<file path="src/rtl/bit_serializer.sv">
// bit_serializer: parallel-to-serial bit source with a one-word holding register.
// Ports: clk, reset; din/din_valid/din_ready word input; bit_en strobe; outbit/bit_valid/last_bit serial output.
module bit_serializer #(
  parameter int unsigned WIDTH     = 8,
  parameter bit          MSB_FIRST = 1'b1,
  parameter logic        IDLE_BIT  = 1'b0
) (
  input  logic             clk,
  input  logic             reset,
  input  logic [WIDTH-1:0] din,
  input  logic             din_valid,
  output logic             din_ready,
  input  logic             bit_en,
  output logic             outbit,
  output logic             bit_valid,
  output logic             last_bit
);

  localparam int unsigned   CW   = $clog2(WIDTH);
  localparam logic [CW-1:0] LAST = CW'(WIDTH - 1);

  typedef enum logic {
    S_IDLE,
    S_SHIFT
  } state_e;

  state_e           state_q, state_d;
  logic [WIDTH-1:0] hold_q, hold_d;
  logic             hold_full_q, hold_full_d;
  logic [WIDTH-1:0] sreg_q, sreg_d;
  logic [CW-1:0]    cnt_q, cnt_d;

  logic             accept;
  logic             at_last;
  logic [WIDTH-1:0] sreg_shifted;

  // Ready depends only on the holding flag, so a word can only
  // be accepted while no transfer out of hold is possible.
  assign accept  = din_valid && !hold_full_q;
  assign at_last = (cnt_q == LAST);

  // Vacated bit is a don't-care; zero keeps it deterministic.
  assign sreg_shifted = MSB_FIRST ? (sreg_q << 1)
                                  : (sreg_q >> 1);

  always_comb begin
    state_d     = state_q;
    hold_d      = hold_q;
    hold_full_d = hold_full_q;
    sreg_d      = sreg_q;
    cnt_d       = cnt_q;

    unique case (state_q)
      S_IDLE: begin
        // Transfer does not wait for bit_en.
        if (hold_full_q) begin
          sreg_d      = hold_q;
          hold_full_d = 1'b0;
          cnt_d       = '0;
          state_d     = S_SHIFT;
        end
      end
      S_SHIFT: begin
        if (bit_en) begin
          if (!at_last) begin
            sreg_d = sreg_shifted;
            cnt_d  = cnt_q + CW'(1);
          end else if (hold_full_q) begin
            // Back-to-back reload: no idle bit between words.
            sreg_d      = hold_q;
            hold_full_d = 1'b0;
            cnt_d       = '0;
          end else begin
            state_d = S_IDLE;
          end
        end
      end
      default: state_d = S_IDLE;
    endcase

    // Never collides with a transfer: both need opposite
    // values of hold_full_q.
    if (accept) begin
      hold_d      = din;
      hold_full_d = 1'b1;
    end
  end

  always_ff @(posedge clk) begin
    if (reset) begin
      state_q     <= S_IDLE;
      hold_q      <= '0;
      hold_full_q <= 1'b0;
      sreg_q      <= '0;
      cnt_q       <= '0;
    end else begin
      state_q     <= state_d;
      hold_q      <= hold_d;
      hold_full_q <= hold_full_d;
      sreg_q      <= sreg_d;
      cnt_q       <= cnt_d;
    end
  end

  // Outputs decode registers only; no path from din/din_valid.
  assign din_ready = !hold_full_q;
  assign bit_valid = (state_q == S_SHIFT);
  assign last_bit  = bit_valid && at_last;

  always_comb begin
    outbit = IDLE_BIT;
    if (state_q == S_SHIFT) begin
      outbit = MSB_FIRST ? sreg_q[WIDTH-1] : sreg_q[0];
    end
  end

endmodule

</file>
<file path="config.mk">
export PLATFORM = ihp-sg13g2
export DESIGN_NAME = bit_serializer
export DESIGN_NICKNAME = d
export VERILOG_FILES = /design/src/rtl/bit_serializer.sv
export SDC_FILE = /design/constraint.sdc
export NUM_CORES = 1
export LEC_CHECK = 0
export BUFFER_PORTS_ARGS = -buffer_cell sg13g2_buf_1
export CAP_MARGIN = 20
export CORE_MARGIN = 25
export CORE_UTILIZATION = 35
export CTS_BUF_LIST = sg13g2_buf_4
export DETAILED_ROUTE_END_ITERATION = 10
export GPL_TIMING_DRIVEN = 0
export PLACE_DENSITY = 0.64
export SLEW_MARGIN = 30
export SYNTH_ARGS = -nofsm -noshare
export SYNTH_HDL_FRONTEND = slang
export SYNTH_SLANG_ARGS = --single-unit
</file>
<file path="constraint.sdc">
create_clock -name clk -period 1 [get_ports clk]
set_input_delay 0.1 -clock clk [delete_from_list [all_inputs] [get_ports clk]]
set_output_delay 0.1 -clock clk [all_outputs]
set_load 0.01 [all_outputs]
</file>
==> key figures, run 1 <==
Yosys
  • Synthesized area per cell: around 17 sq um
  • Synth Flop Type: dfrbpq_1
  • Register area share after synthesis: around 54%
  • Most common cell in the synthesized netlist: dfrbpq_1
  • Multiplexer share of the synthesized area: less than 1%
  • Number of synthesized register bits: 21
  • Most common library cells after synthesis: dfrbpq_1, nand2_1, a21oi_1, nor2_1, o21ai_1
  • Synth top area share: a little over half
  • Largest family of logic cells by synthesized area: simple AND/OR/NAND/NOR gates
  • Leading cell types by total area after synthesis: dfrbpq_1, a21oi_1, nand2_1, nor3_2, o21ai_1
  • Post-synthesis xor/xnor area fraction: 0%
  • Simple logic cell fraction of the synthesized area: 28.0%
  • Synth Instances: 113
  • Yosys warnings: 1
  • Unique masters post-synth: 24
  • Synth area leader: dfrbpq_1
  • Syn Std Cell Area: 1890 sq um
  • Compound-Gate Fraction of Synth Area: between 10% and 20%

Clocking
  • CTS tree: done
  • Clk sinks: 21
  • Clk buf depth: 2
  • CTS Buf Count: 5
  • CTS Hold Bufs: 0
  • Root Driver: buf_4
  • Clock transition at path regs: 50 ps
  • Clock Latency Late Sink: about 190 ps
  • Max H-tree Level: 2

Route
  • First-pass detailed-route iteration total: 4
  • Drt via density: roughly 5.3
  • ANT nets after route: 0
  • Final wirelength: roughly 3200 microns
  • DRC viols: 0
  • Total number of vias: approximately 860
  • Starting DRT DRC Count: 25
  • Routed len/inst: ~20 microns

Die
  • Starting density of the core: between 30% and 40%
  • I/O pin count: 16
  • # Taps: 0
  • Cell Rows: 19
  • Total die area: approximately 15,000 sq um
  • Die height: about 120 microns
  • Core ar.: approximately 5200 sq um
  • Die X: around 120 microns

Power
  • Power share of the combinational group: a little under 9%
  • Clock power frac: between 20% and 30%
  • Sw frac: between 10% and 20%
  • Int Power: 1460 uW
  • LEAKAGE: about 0.19 uW
  • Pwr Density: around 770 nW/um^2
  • Worst VDD drop: approximately 3.9 mV
  • Switching power: approximately 310 uW
  • Sequential cell fraction of total power: 69.3%

Final layout
  • Area occupied by multi-input gates: 802 sq um
  • Post-route cell area: 2300 sq um
  • Register area: around 1000 sq um
  • Area Growth Syn to Fin: 21.3%
  • Filler cell count: 330
  • Antenna Cells: 0
  • Filler-free cell count of the finished design: between 150 and 200
  • Nets: roughly 170
  • Share of cells above drive strength 1: between 10% and 20%

Status
  • Status: completed

Critical path
  • R2R depth: 5
  • Worst Path Arrival: approximately 970 ps
  • Max FO, Critical Path: 7
  • Critical path type: reg2reg
  • CP startpoint: cnt_q[1]
  • CP required: 1070 ps
  • Startpoint types: flip-flop
  • Crit end category: flip-flop
  • Crit Reg-Reg Startpoint: cnt_q[1]

Timing
  • Final Max Slew Viols: 0
  • Max transition margin: between 80% and 90%
  • Setup TNS: 0 ps
  • Hold Vio Cnt, Final: 0
  • Pins over their fanout limit: 0
  • Crit path time final: between 800 and 900 ps
  • Fmax achieved: 1120 MHz
  • RSZ-0062 raised after global routing: false
  • Setup Skew: 5.43 ps
  • Slew at the pin with the worst max-slew slack: approximately 330 ps
  • Setup violators final: 0
  • Period utilization: between 80% and 90%

Global routing
  • First-pass GRT wire length: ~5400 microns
  • Largest net degree at the start of global routing: 9
  • Grt peak-use layer: Metal2
  • Initial antenna violation count: 0
  • Total Routing Usage GR: under 10%
  • GRT overflow: 0
  • Vias in the first global route: 917
  • Grt Metal3 use: under 10%
  • Metal4 Usage GRT: 0%
  • Global Route Metal2 Usage: under 10%

Placed design
  • Cells after DPL: around 150
  • IO Port Bufs: 15
  • Post-place instance area: ~2200 sq um
  • Routability congestion estimate from global placement: roughly 0.46
  • DP Wirelength: about 2500 microns

Min path
  • Cells on Worst Hold Path: 3
  • Hold WC Path Type: in2reg
  • Worst hold start: din[6]

Flow run
  • Max Cap Viol: 0
-- cell type report --
| cell class | instances | area share, % |
|---|---|---|
| clock buffer | 5 | 3.16 |
| inverter | 4 | 1.11 |
| sequential | 21 | 45.1 |
| tie | 21 | 6.64 |
| timing repair buffer | 20 | 7.04 |
| buffer | 3 | 1.34 |
| clock inverter | 3 | 0.711 |
| multi-input combinational | 84 | 34.9 |
-- cell usage in the layout, fill, tap and decap left out, types with 2 or more instances in the layout --
cell type | netlist | final
tiehi | 1 | 21
nand2_1 | 19 | 19
a21oi_1 | 16 | 16
o21ai_1 | 9 | 9
nor2_2 | 7 | 7
buf_1 | 1 | 20
nor3_2 | 7 | 7
nor2b_1 | 3 | 3
dfrbpq_1 | 21 | 18
inv_1 | 3 | 5
buf_4 | 1 | 6
inv_2 | 1 | 2
nor2_1 | 10 | 10
nand3_1 | 2 | 2
dfrbpq_2 | 0 | 3
and2_1 | 3 | 3
-- metrics by stage --
| stage | setup WS (ps) | total power (uW) | hold WS [ps] | util [%] |
|---|---|---|---|---|
| final | 103 | 1770 | 74.9 | 43.8 |
| after global routing | 11.4 | 1850 | 64.2 | 43.8 |
| after CTS | 1.79 | 1780 | 69.2 | 43.2 |
| after detailed placement | -41.0 | 1390 | 269 | 41.5 |
| after global placement | 50.0 | 1380 | 266 | 41.0 |
| after floorplan | 144 | 1340 | 153 | - |
-- path summary, 6_finish.rpt --
check	slack [ps]	to
setup / recovery	100	sreg_q[5]
hold / removal	70	hold_q[6]
setup reg to reg	100	sreg_q[5]
hold reg to reg	310	hold_q[3]
-- state kept, by name (all words and copies together), names as in the netlist --
| name | count |
|---|---|
| bit_valid | 1 |
| cnt_q | 3 |
| hold_full_q | 1 |
| hold_q | 8 |
| sreg_q | 8 |
-- worst max-delay path, stage by stage, from the launching register on --
cell and delay (ps):
dfrbpq_1 230, nand4_1 190, a21o_1 160, buf_4 100, nor2_2 60, nor3_2 40
-- logic make-up (layout without fill, tap and decap cells) --
group / count (synthesis) / after routing
AO/OA/AOI/OAI: 27 / 27
buffers and inverters: 7 / 35
flip-flops: 21 / 21
multiplexers: 1 / 1
other: 1 / 21
AND/OR/NAND/NOR: 56 / 56
-- power groups by stage --
stage                     Sequential [uW]  Combinational [uW]  Clock, uW
after global placement               1240                 138          0
after detailed placement             1240                 149          0
after CTS                            1230                 150        399
after global routing                 1230                 180        442
after floorplan                      1240                 105          0
final                                1230                 156        387
-- metal layers --
| metal | wire, microns | part of all wire (%) |
|---|---|---|
| Metal2 | 1880 | 58 |
| Metal3 | 1300 | 40 |
| Metal4 | 39 | 1.2 |
| Metal5 | 0 | 0 |
-- repair_timing --
item	CTS	global route
resized for setup	1	6
pin swaps	0	1
setup buffers	0	1
endpoints found under the setup margin	7	8
gates cloned	0	0
(Power assumes the default switching activity.)
==> run 2: changes to the inputs <==
--- a/config.mk
+++ b/config.mk
@@ -7,12 +7,14 @@
 export LEC_CHECK = 0
 export BUFFER_PORTS_ARGS = -buffer_cell sg13g2_buf_1
 export CAP_MARGIN = 20
+export CELL_PAD_IN_SITES_DETAIL_PLACEMENT = 0
+export CELL_PAD_IN_SITES_GLOBAL_PLACEMENT = 2
 export CORE_MARGIN = 25
 export CORE_UTILIZATION = 35
 export CTS_BUF_LIST = sg13g2_buf_4
 export DETAILED_ROUTE_END_ITERATION = 10
 export GPL_TIMING_DRIVEN = 0
-export PLACE_DENSITY = 0.64
+export PLACE_DENSITY = 0.86
 export SLEW_MARGIN = 30
 export SYNTH_ARGS = -nofsm -noshare
 export SYNTH_HDL_FRONTEND = slang
==> run 2 against run 1 <==
Effect of this change: routed wire length increased by 1.8%; first-iteration DRC count rose by 110%; cell count grew 1.2%; maximum frequency down 1.7%; clock skew is 0.77 ps lower; combinational power about the same; cell area is 0.47% higher; non-clock buffer count grew 2; sequential power about the same.
==> key figures, run 2 (synthesized netlist as in run 1, its figures left out) <==
Timing
  • Max transition margin: 87.0% (was 86.8%)
  • Period utilization: 91.2% (was 89.7%)
  • Final Max Slew Viols: 0 (unchanged)
  • Setup violators final: 0 (unchanged)
  • Crit path time final: 912 ps (was 897 ps)
  • Fmax achieved: 1100 MHz (was 1120 MHz)
  • Worst Setup Slack, final: 87.7 ps (was 103 ps)
  • Slew at the pin with the worst max-slew slack: 326 ps (was 330 ps)
  • Hold Vio Cnt, Final: 0 (unchanged)
  • Setup TNS: 0 ps (unchanged)
  • RSZ-0062 raised after global routing: false (unchanged)
  • Setup Skew: 4.65 ps (was 5.43 ps)
  • Pins over their fanout limit: 0 (unchanged)

Placed design
  • Dpl ws: -64.5 ps (was -41.0 ps)
  • Routability congestion estimate from global placement: 0.477 (was 0.460)
  • IO Port Bufs: 15 (unchanged)
  • DP Wirelength: 2570 microns (was 2460 microns)

Clocking
  • Root Driver: buf_4 (unchanged)
  • Clock Latency Late Sink: 190 ps (about the same)
  • CTS tree: done (unchanged)
  • Clk buf depth: 2 (unchanged)
  • Clock transition at path regs: 50 ps (about the same)
  • CTS Hold Bufs: 0 (unchanged)
  • Clk sinks: 21 (unchanged)
  • CTS Buf Count: 5 (unchanged)
  • Max H-tree Level: 2 (unchanged)

Final layout
  • Filler cell count: 345 (was 330)
  • Commonest cells after routing, fill and taps aside: buf_1, tiehi, nand2_1, dfrbpq_1, a21oi_1 (was tiehi, buf_1, nand2_1)
  • Share of cells above drive strength 1: 16.0% (was 17.4%)
  • Register area: 1030 sq um (about the same)
  • Area occupied by multi-input gates: 802 sq um (unchanged)
  • Most common cell after layout, fill and taps aside: buf_1 (was tiehi)
  • Area Growth Syn to Fin: 21.9% (was 21.3%)
  • Nets: 174 (was 172)
  • Antenna Cells: 0 (unchanged)
  • Biggest regs: hold_q x8, sreg_q x8, cnt_q x3 (unchanged)

Status
  • Status: completed (unchanged)

Route
  • Metal4 WL post-DR: 18 microns (was 39 microns)
  • Metal3 wire length: 1450 microns (was 1300 microns)
  • Routed len/inst: 20.1 microns (was 20.0 microns)
  • ANT nets after route: 0 (unchanged)
  • Total number of vias: 841 (was 857)
  • Starting DRT DRC Count: 52 (was 25)
  • Metal2 wire length: 1800 microns (was 1880 microns)
  • DRC viols: 0 (unchanged)
  • Drt via density: 5.16 (was 5.32)
  • Final wirelength: 3270 microns (was 3210 microns)
  • First-pass detailed-route iteration total: 4 (unchanged)

Min path
  • Hold EP: hold_q[7] (was hold_q[6])
  • Worst hold start: din[7] (was din[6])
  • Hold WC Path Type: in2reg (unchanged)
  • Cells on Worst Hold Path: 3 (unchanged)

Power
  • Int Power: 1460 uW (about the same)
  • Power share of the combinational group: 8.8% (about the same)
  • Sequential cell fraction of total power: 69.3% (about the same)
  • Sw frac: 17.5% (about the same)
  • Worst VDD drop: 11.4 mV (was 3.85 mV)
  • Pwr Density: 769 nW/um^2 (was 772 nW/um^2)
  • LEAKAGE: 0.187 uW (was 0.191 uW)
  • Clock power frac: 21.9% (was 21.8%)
  • Switching power: 311 uW (was 310 uW)

Critical path
  • Reg2Reg Setup Slack: 90 ps (was 100 ps)
  • Crit Reg-Reg Startpoint: cnt_q[0] (was cnt_q[1])
  • Startpoint types: flip-flop (unchanged)
  • Max FO, Critical Path: 8 (was 7)
  • Crit end category: flip-flop (unchanged)
  • R2R depth: 5 (unchanged)
  • Worst Path Arrival: 970 ps (about the same)
  • CP required: 1060 ps (was 1070 ps)
  • Critical path's largest stage delay: 230 ps (about the same)
  • Critical path type: reg2reg (unchanged)
  • CP Cell Sequence: and2_1 > a221oi_1 > buf_2 > nor2_1 > nor3_2 (was nand4_1 > a21o_1 > buf_4 > nor2_2 > nor3_2)
  • Critical-path top delay cell: dfrbpq_1 (unchanged)
  • Reg2reg end: sreg_q[6] (was sreg_q[5])

Global routing
  • GRT overflow: 0 (unchanged)
  • Initial antenna violation count: 0 (unchanged)
  • Largest net degree at the start of global routing: 9 (unchanged)
  • Total Routing Usage GR: 3.16% (about the same)
  • First-pass GRT wire length: 5340 microns (was 5410 microns)
  • Vias in the first global route: 892 (was 917)

Die
  • I/O pin count: 16 (unchanged)
  • Cell Rows: 19 (unchanged)
  • Core ar.: 5240 sq um (unchanged)
  • # Taps: 0 (unchanged)
  • Starting density of the core: 36.1% (unchanged)
  • Die X: 124 microns (unchanged)
  • Total die area: 15,300 sq um (unchanged)
  • Die height: 124 microns (unchanged)

Flow run
  • Max Cap Viol: 0 (unchanged)
run 2: final cells by class:
type                       count  share of cell area, %
sequential                    21                   44.8
multi-input combinational     84                   34.8
timing repair buffer          22                   7.63
tie                           21                   6.61
clock buffer                   5                   3.15
buffer                         3                   1.34
inverter                       4                   1.02
clock inverter                 3                  0.708
run 2: critical path, delay by kind of cell (launching register included):
family | cells | cell delay, ps
AOI/OAI and AO/OA | 1 | 130
buffers and inverters | 1 | 150
DFF | 1 | 230
and+or+nand+nor | 3 | 280
run 2: power by group through the flow:
stage | Clock (uW) | Sequential, uW | Combinational, uW
after CTS | 400 | 1230 | 152
final | 388 | 1230 | 157
after global placement | 0 | 1240 | 140
after floorplan | 0 | 1240 | 105
after global routing | 434 | 1230 | 180
after detailed placement | 0 | 1240 | 149
run 2: repair_timing:
item                       CTS  global route
setup endpoints to repair    7             7
gates resized for setup      3             2
pin swaps                    0             2
setup buffers                0             3
run 2: worst max-delay path by stage:
| stage | start | endpoint | slack (ps) | cells past startpoint |
|---|---|---|---|---|
| 6_report | cnt_q[0] | sreg_q[6] | 90 | 5 |
| 5_1_grt | cnt_q[0] | sreg_q[6] | 5 | 5 |
| 4_1_cts | bit_valid | sreg_q[6] | 20 | 6 |
| 3_5_place_dp | bit_valid | sreg_q[6] | -60 | 6 |
| 3_3_place_gp | bit_valid | sreg_q[1] | 30 | 5 |
| 2_1_floorplan | bit_valid | sreg_q[1] | 140 | 5 |
run 2: per-stage QoR:
stage	util [%]	instance area, sq um	hold WS (ps)	instances	total power [uW]
floorplan	-	2040	153	133	1340
global placement	41.0	2150	266	148	1380
detailed placement	41.5	2180	271	152	1390
CTS	43.4	2270	68.0	160	1780
global route	44.0	2310	70.7	163	1850
finish	44.0	2310	71.7	163	1770
run 2: routing by layer:
metal   part of all wire, %  global-route usage (%)
Metal4                 0.55                       0
Metal3                   44                    4.94
Metal5                    0                       0
Metal2                   55                    8.04
==> run 3: changes to the inputs <==
--- a/config.mk
+++ b/config.mk
@@ -14,6 +14,7 @@
 export CTS_BUF_LIST = sg13g2_buf_4
 export DETAILED_ROUTE_END_ITERATION = 10
 export GPL_TIMING_DRIVEN = 0
+export MAX_ROUTING_LAYER = Metal4
 export PLACE_DENSITY = 0.86
 export SLEW_MARGIN = 30
 export SYNTH_ARGS = -nofsm -noshare
==> run 3 against run 2 <==
Effect of this change: routed wire length is the same; sequential power about the same; die area is the same; via count increased by 0.48%; cell count stayed put; maximum frequency fell by 0.16%; global-route usage rose by 1.2 points; combinational power about the same; register-to-register slack hardly changed.
==> key figures, run 3 (synthesized netlist as in run 1, its figures left out) <==
Placed design
  • DP Wirelength: 2570 microns (unchanged)
  • Routability congestion estimate from global placement: 0.586 (was 0.477)
  • IO Port Bufs: 15 (unchanged)
  • Cells after DPL: 152 (unchanged)

Critical path
  • Buf+Inv Stages, Crit Path: 1 (unchanged)
  • CP Cell Sequence: and2_1 > a221oi_1 > buf_2 > nor2_1 > nor3_2 (unchanged)
  • Critical path's largest stage delay: 230 ps (about the same)
  • CP required: 1060 ps (about the same)
  • Max FO, Critical Path: 8 (unchanged)
  • Cell family with the largest share of critical-path delay: simple AND/OR/NAND/NOR gates (unchanged)
  • Crit end category: flip-flop (unchanged)
  • Critical-path top delay cell: dfrbpq_1 (unchanged)
  • Worst Path Arrival: 970 ps (about the same)
  • Critical path type: reg2reg (unchanged)
  • Startpoint types: flip-flop (unchanged)

Timing
  • Setup Skew: 4.83 ps (was 4.65 ps)
  • RSZ-0062 raised after global routing: false (unchanged)
  • Period utilization: 91.4% (was 91.2%)
  • Fmax achieved: 1090 MHz (was 1100 MHz)
  • Hold Vio Cnt, Final: 0 (unchanged)
  • Crit path time final: 914 ps (was 912 ps)
  • Final Max Slew Viols: 0 (unchanged)
  • Slew at the pin with the worst max-slew slack: 325 ps (was 326 ps)
  • Setup violators final: 0 (unchanged)
  • Max transition margin: 87.0% (about the same)
  • Setup TNS: 0 ps (unchanged)
  • Pins over their fanout limit: 0 (unchanged)

Global routing
  • Largest net degree at the start of global routing: 9 (unchanged)
  • Metal4 Usage GRT: 0% (unchanged)
  • Vias in the first global route: 901 (was 892)
  • Initial antenna violation count: 0 (unchanged)
  • First-pass GRT wire length: 5350 microns (was 5340 microns)
  • Total Routing Usage GR: 4.39% (was 3.16%)
  • Global Route Metal2 Usage: 8.04% (unchanged)
  • Grt Metal3 use: 4.96% (was 4.94%)
  • Grt peak-use layer: Metal2 (unchanged)
  • GRT overflow: 0 (unchanged)

Route
  • Total number of vias: 845 (was 841)
  • DRC viols: 0 (unchanged)
  • ANT nets after route: 0 (unchanged)
  • Final wirelength: 3270 microns (unchanged)
  • First-pass detailed-route iteration total: 4 (unchanged)
  • Starting DRT DRC Count: 58 (was 52)
  • Routed len/inst: 20.1 microns (unchanged)
  • Drt via density: 5.18 (was 5.16)

Clocking
  • CTS Hold Bufs: 0 (unchanged)
  • CTS Buf Count: 5 (unchanged)
  • Clock Latency Late Sink: 190 ps (about the same)
  • Clock transition at path regs: 50 ps (about the same)
  • CTS tree: done (unchanged)
  • Clk sinks: 21 (unchanged)
  • Max H-tree Level: 2 (unchanged)
  • Clk buf depth: 2 (unchanged)
  • Root Driver: buf_4 (unchanged)

Die
  • # Taps: 0 (unchanged)
  • Die X: 124 microns (unchanged)
  • Total die area: 15,300 sq um (unchanged)
  • Die height: 124 microns (unchanged)
  • I/O pin count: 16 (unchanged)
  • Core ar.: 5240 sq um (unchanged)
  • Starting density of the core: 36.1% (unchanged)
  • Cell Rows: 19 (unchanged)

Power
  • Pwr Density: 769 nW/um^2 (about the same)
  • LEAKAGE: 0.187 uW (unchanged)
  • Worst VDD drop: 11.4 mV (about the same)

Final layout
  • Most common cell after layout, fill and taps aside: buf_1 (unchanged)
  • Filler cell count: 345 (unchanged)
  • Commonest cells after routing, fill and taps aside: buf_1, tiehi, nand2_1, dfrbpq_1, a21oi_1 (unchanged)
  • Share of cells above drive strength 1: 16.0% (unchanged)
  • Biggest regs: hold_q x8, sreg_q x8, cnt_q x3 (unchanged)
  • Filler-free cell count of the finished design: 163 (unchanged)
  • Nets: 174 (unchanged)
  • Antenna Cells: 0 (unchanged)
  • Area Growth Syn to Fin: 21.9% (unchanged)

Flow run
  • Max Cap Viol: 0 (unchanged)

Status
  • Status: completed (unchanged)

Min path
  • Hold WC Path Type: in2reg (unchanged)
-- run 3: cell counts in the layout (fill, tap and decap cells not counted) --
No cell type changed its count.
-- run 3: tightest hold or removal path: cells and delay by family --
family	cells	cell delay, ps
and+or+nand+nor	1	30
buffers and inverters	1	50
AOI/OAI and AO/OA	1	40
-- run 3: worst paths after layout --
check                               start        end  slack (ps)  cells past startpoint
worst max-delay path             cnt_q[0]  sreg_q[6]          90                      5
worst min-delay path               din[7]  hold_q[7]          70                      3
worst max register to register   cnt_q[0]  sreg_q[6]          90                      5
worst min register to register  hold_q[6]  hold_q[6]         310                      2
-- run 3: per-layer routing --
metal	up-vias	wire length, microns	share of wire (%)
Metal2	368	1800	55
Metal3	2	1460	45
Metal1	475	-	-
Metal5	-	0	0
Metal4	0	14	0.43
-- run 3: metrics by stage --
stage                     worst slack, ps  hold WS [ps]  utilization (%)  cell area (sq um)  power (uW)
after detailed placement            -64.5           271             41.5               2180        1390
after floorplan                       144           153                -               2040        1340
final                                86.2          72.0             44.0               2310        1770
after CTS                            24.2          68.0             43.4               2270        1780
after global routing                 5.45          70.7             44.0               2310        1850
after global placement               28.7           266             41.0               2150        1380
-- run 3: where the power goes --
group | internal (uW) | switching [uW]
Combinational | 64.6 | 92.1
Clock | 193 | 194
Sequential | 1200 | 23.6
-- run 3: what timing repair did --
item | 4_1_cts | 5_1_grt
setup buffers | 0 | 3
setup endpoints to repair | 7 | 7
resized for setup | 3 | 2
pin swaps | 0 | 2
-- run 3: final cells by class --
class,instances,area (sq um),area share [%]
multi-input combinational,84,802,34.8
clock buffer,5,72.6,3.15
sequential,21,1030,44.8
buffer,3,30.8,1.34
clock inverter,3,16.3,0.708
tie,21,152,6.61
inverter,4,23.6,1.02
timing repair buffer,22,176,7.63
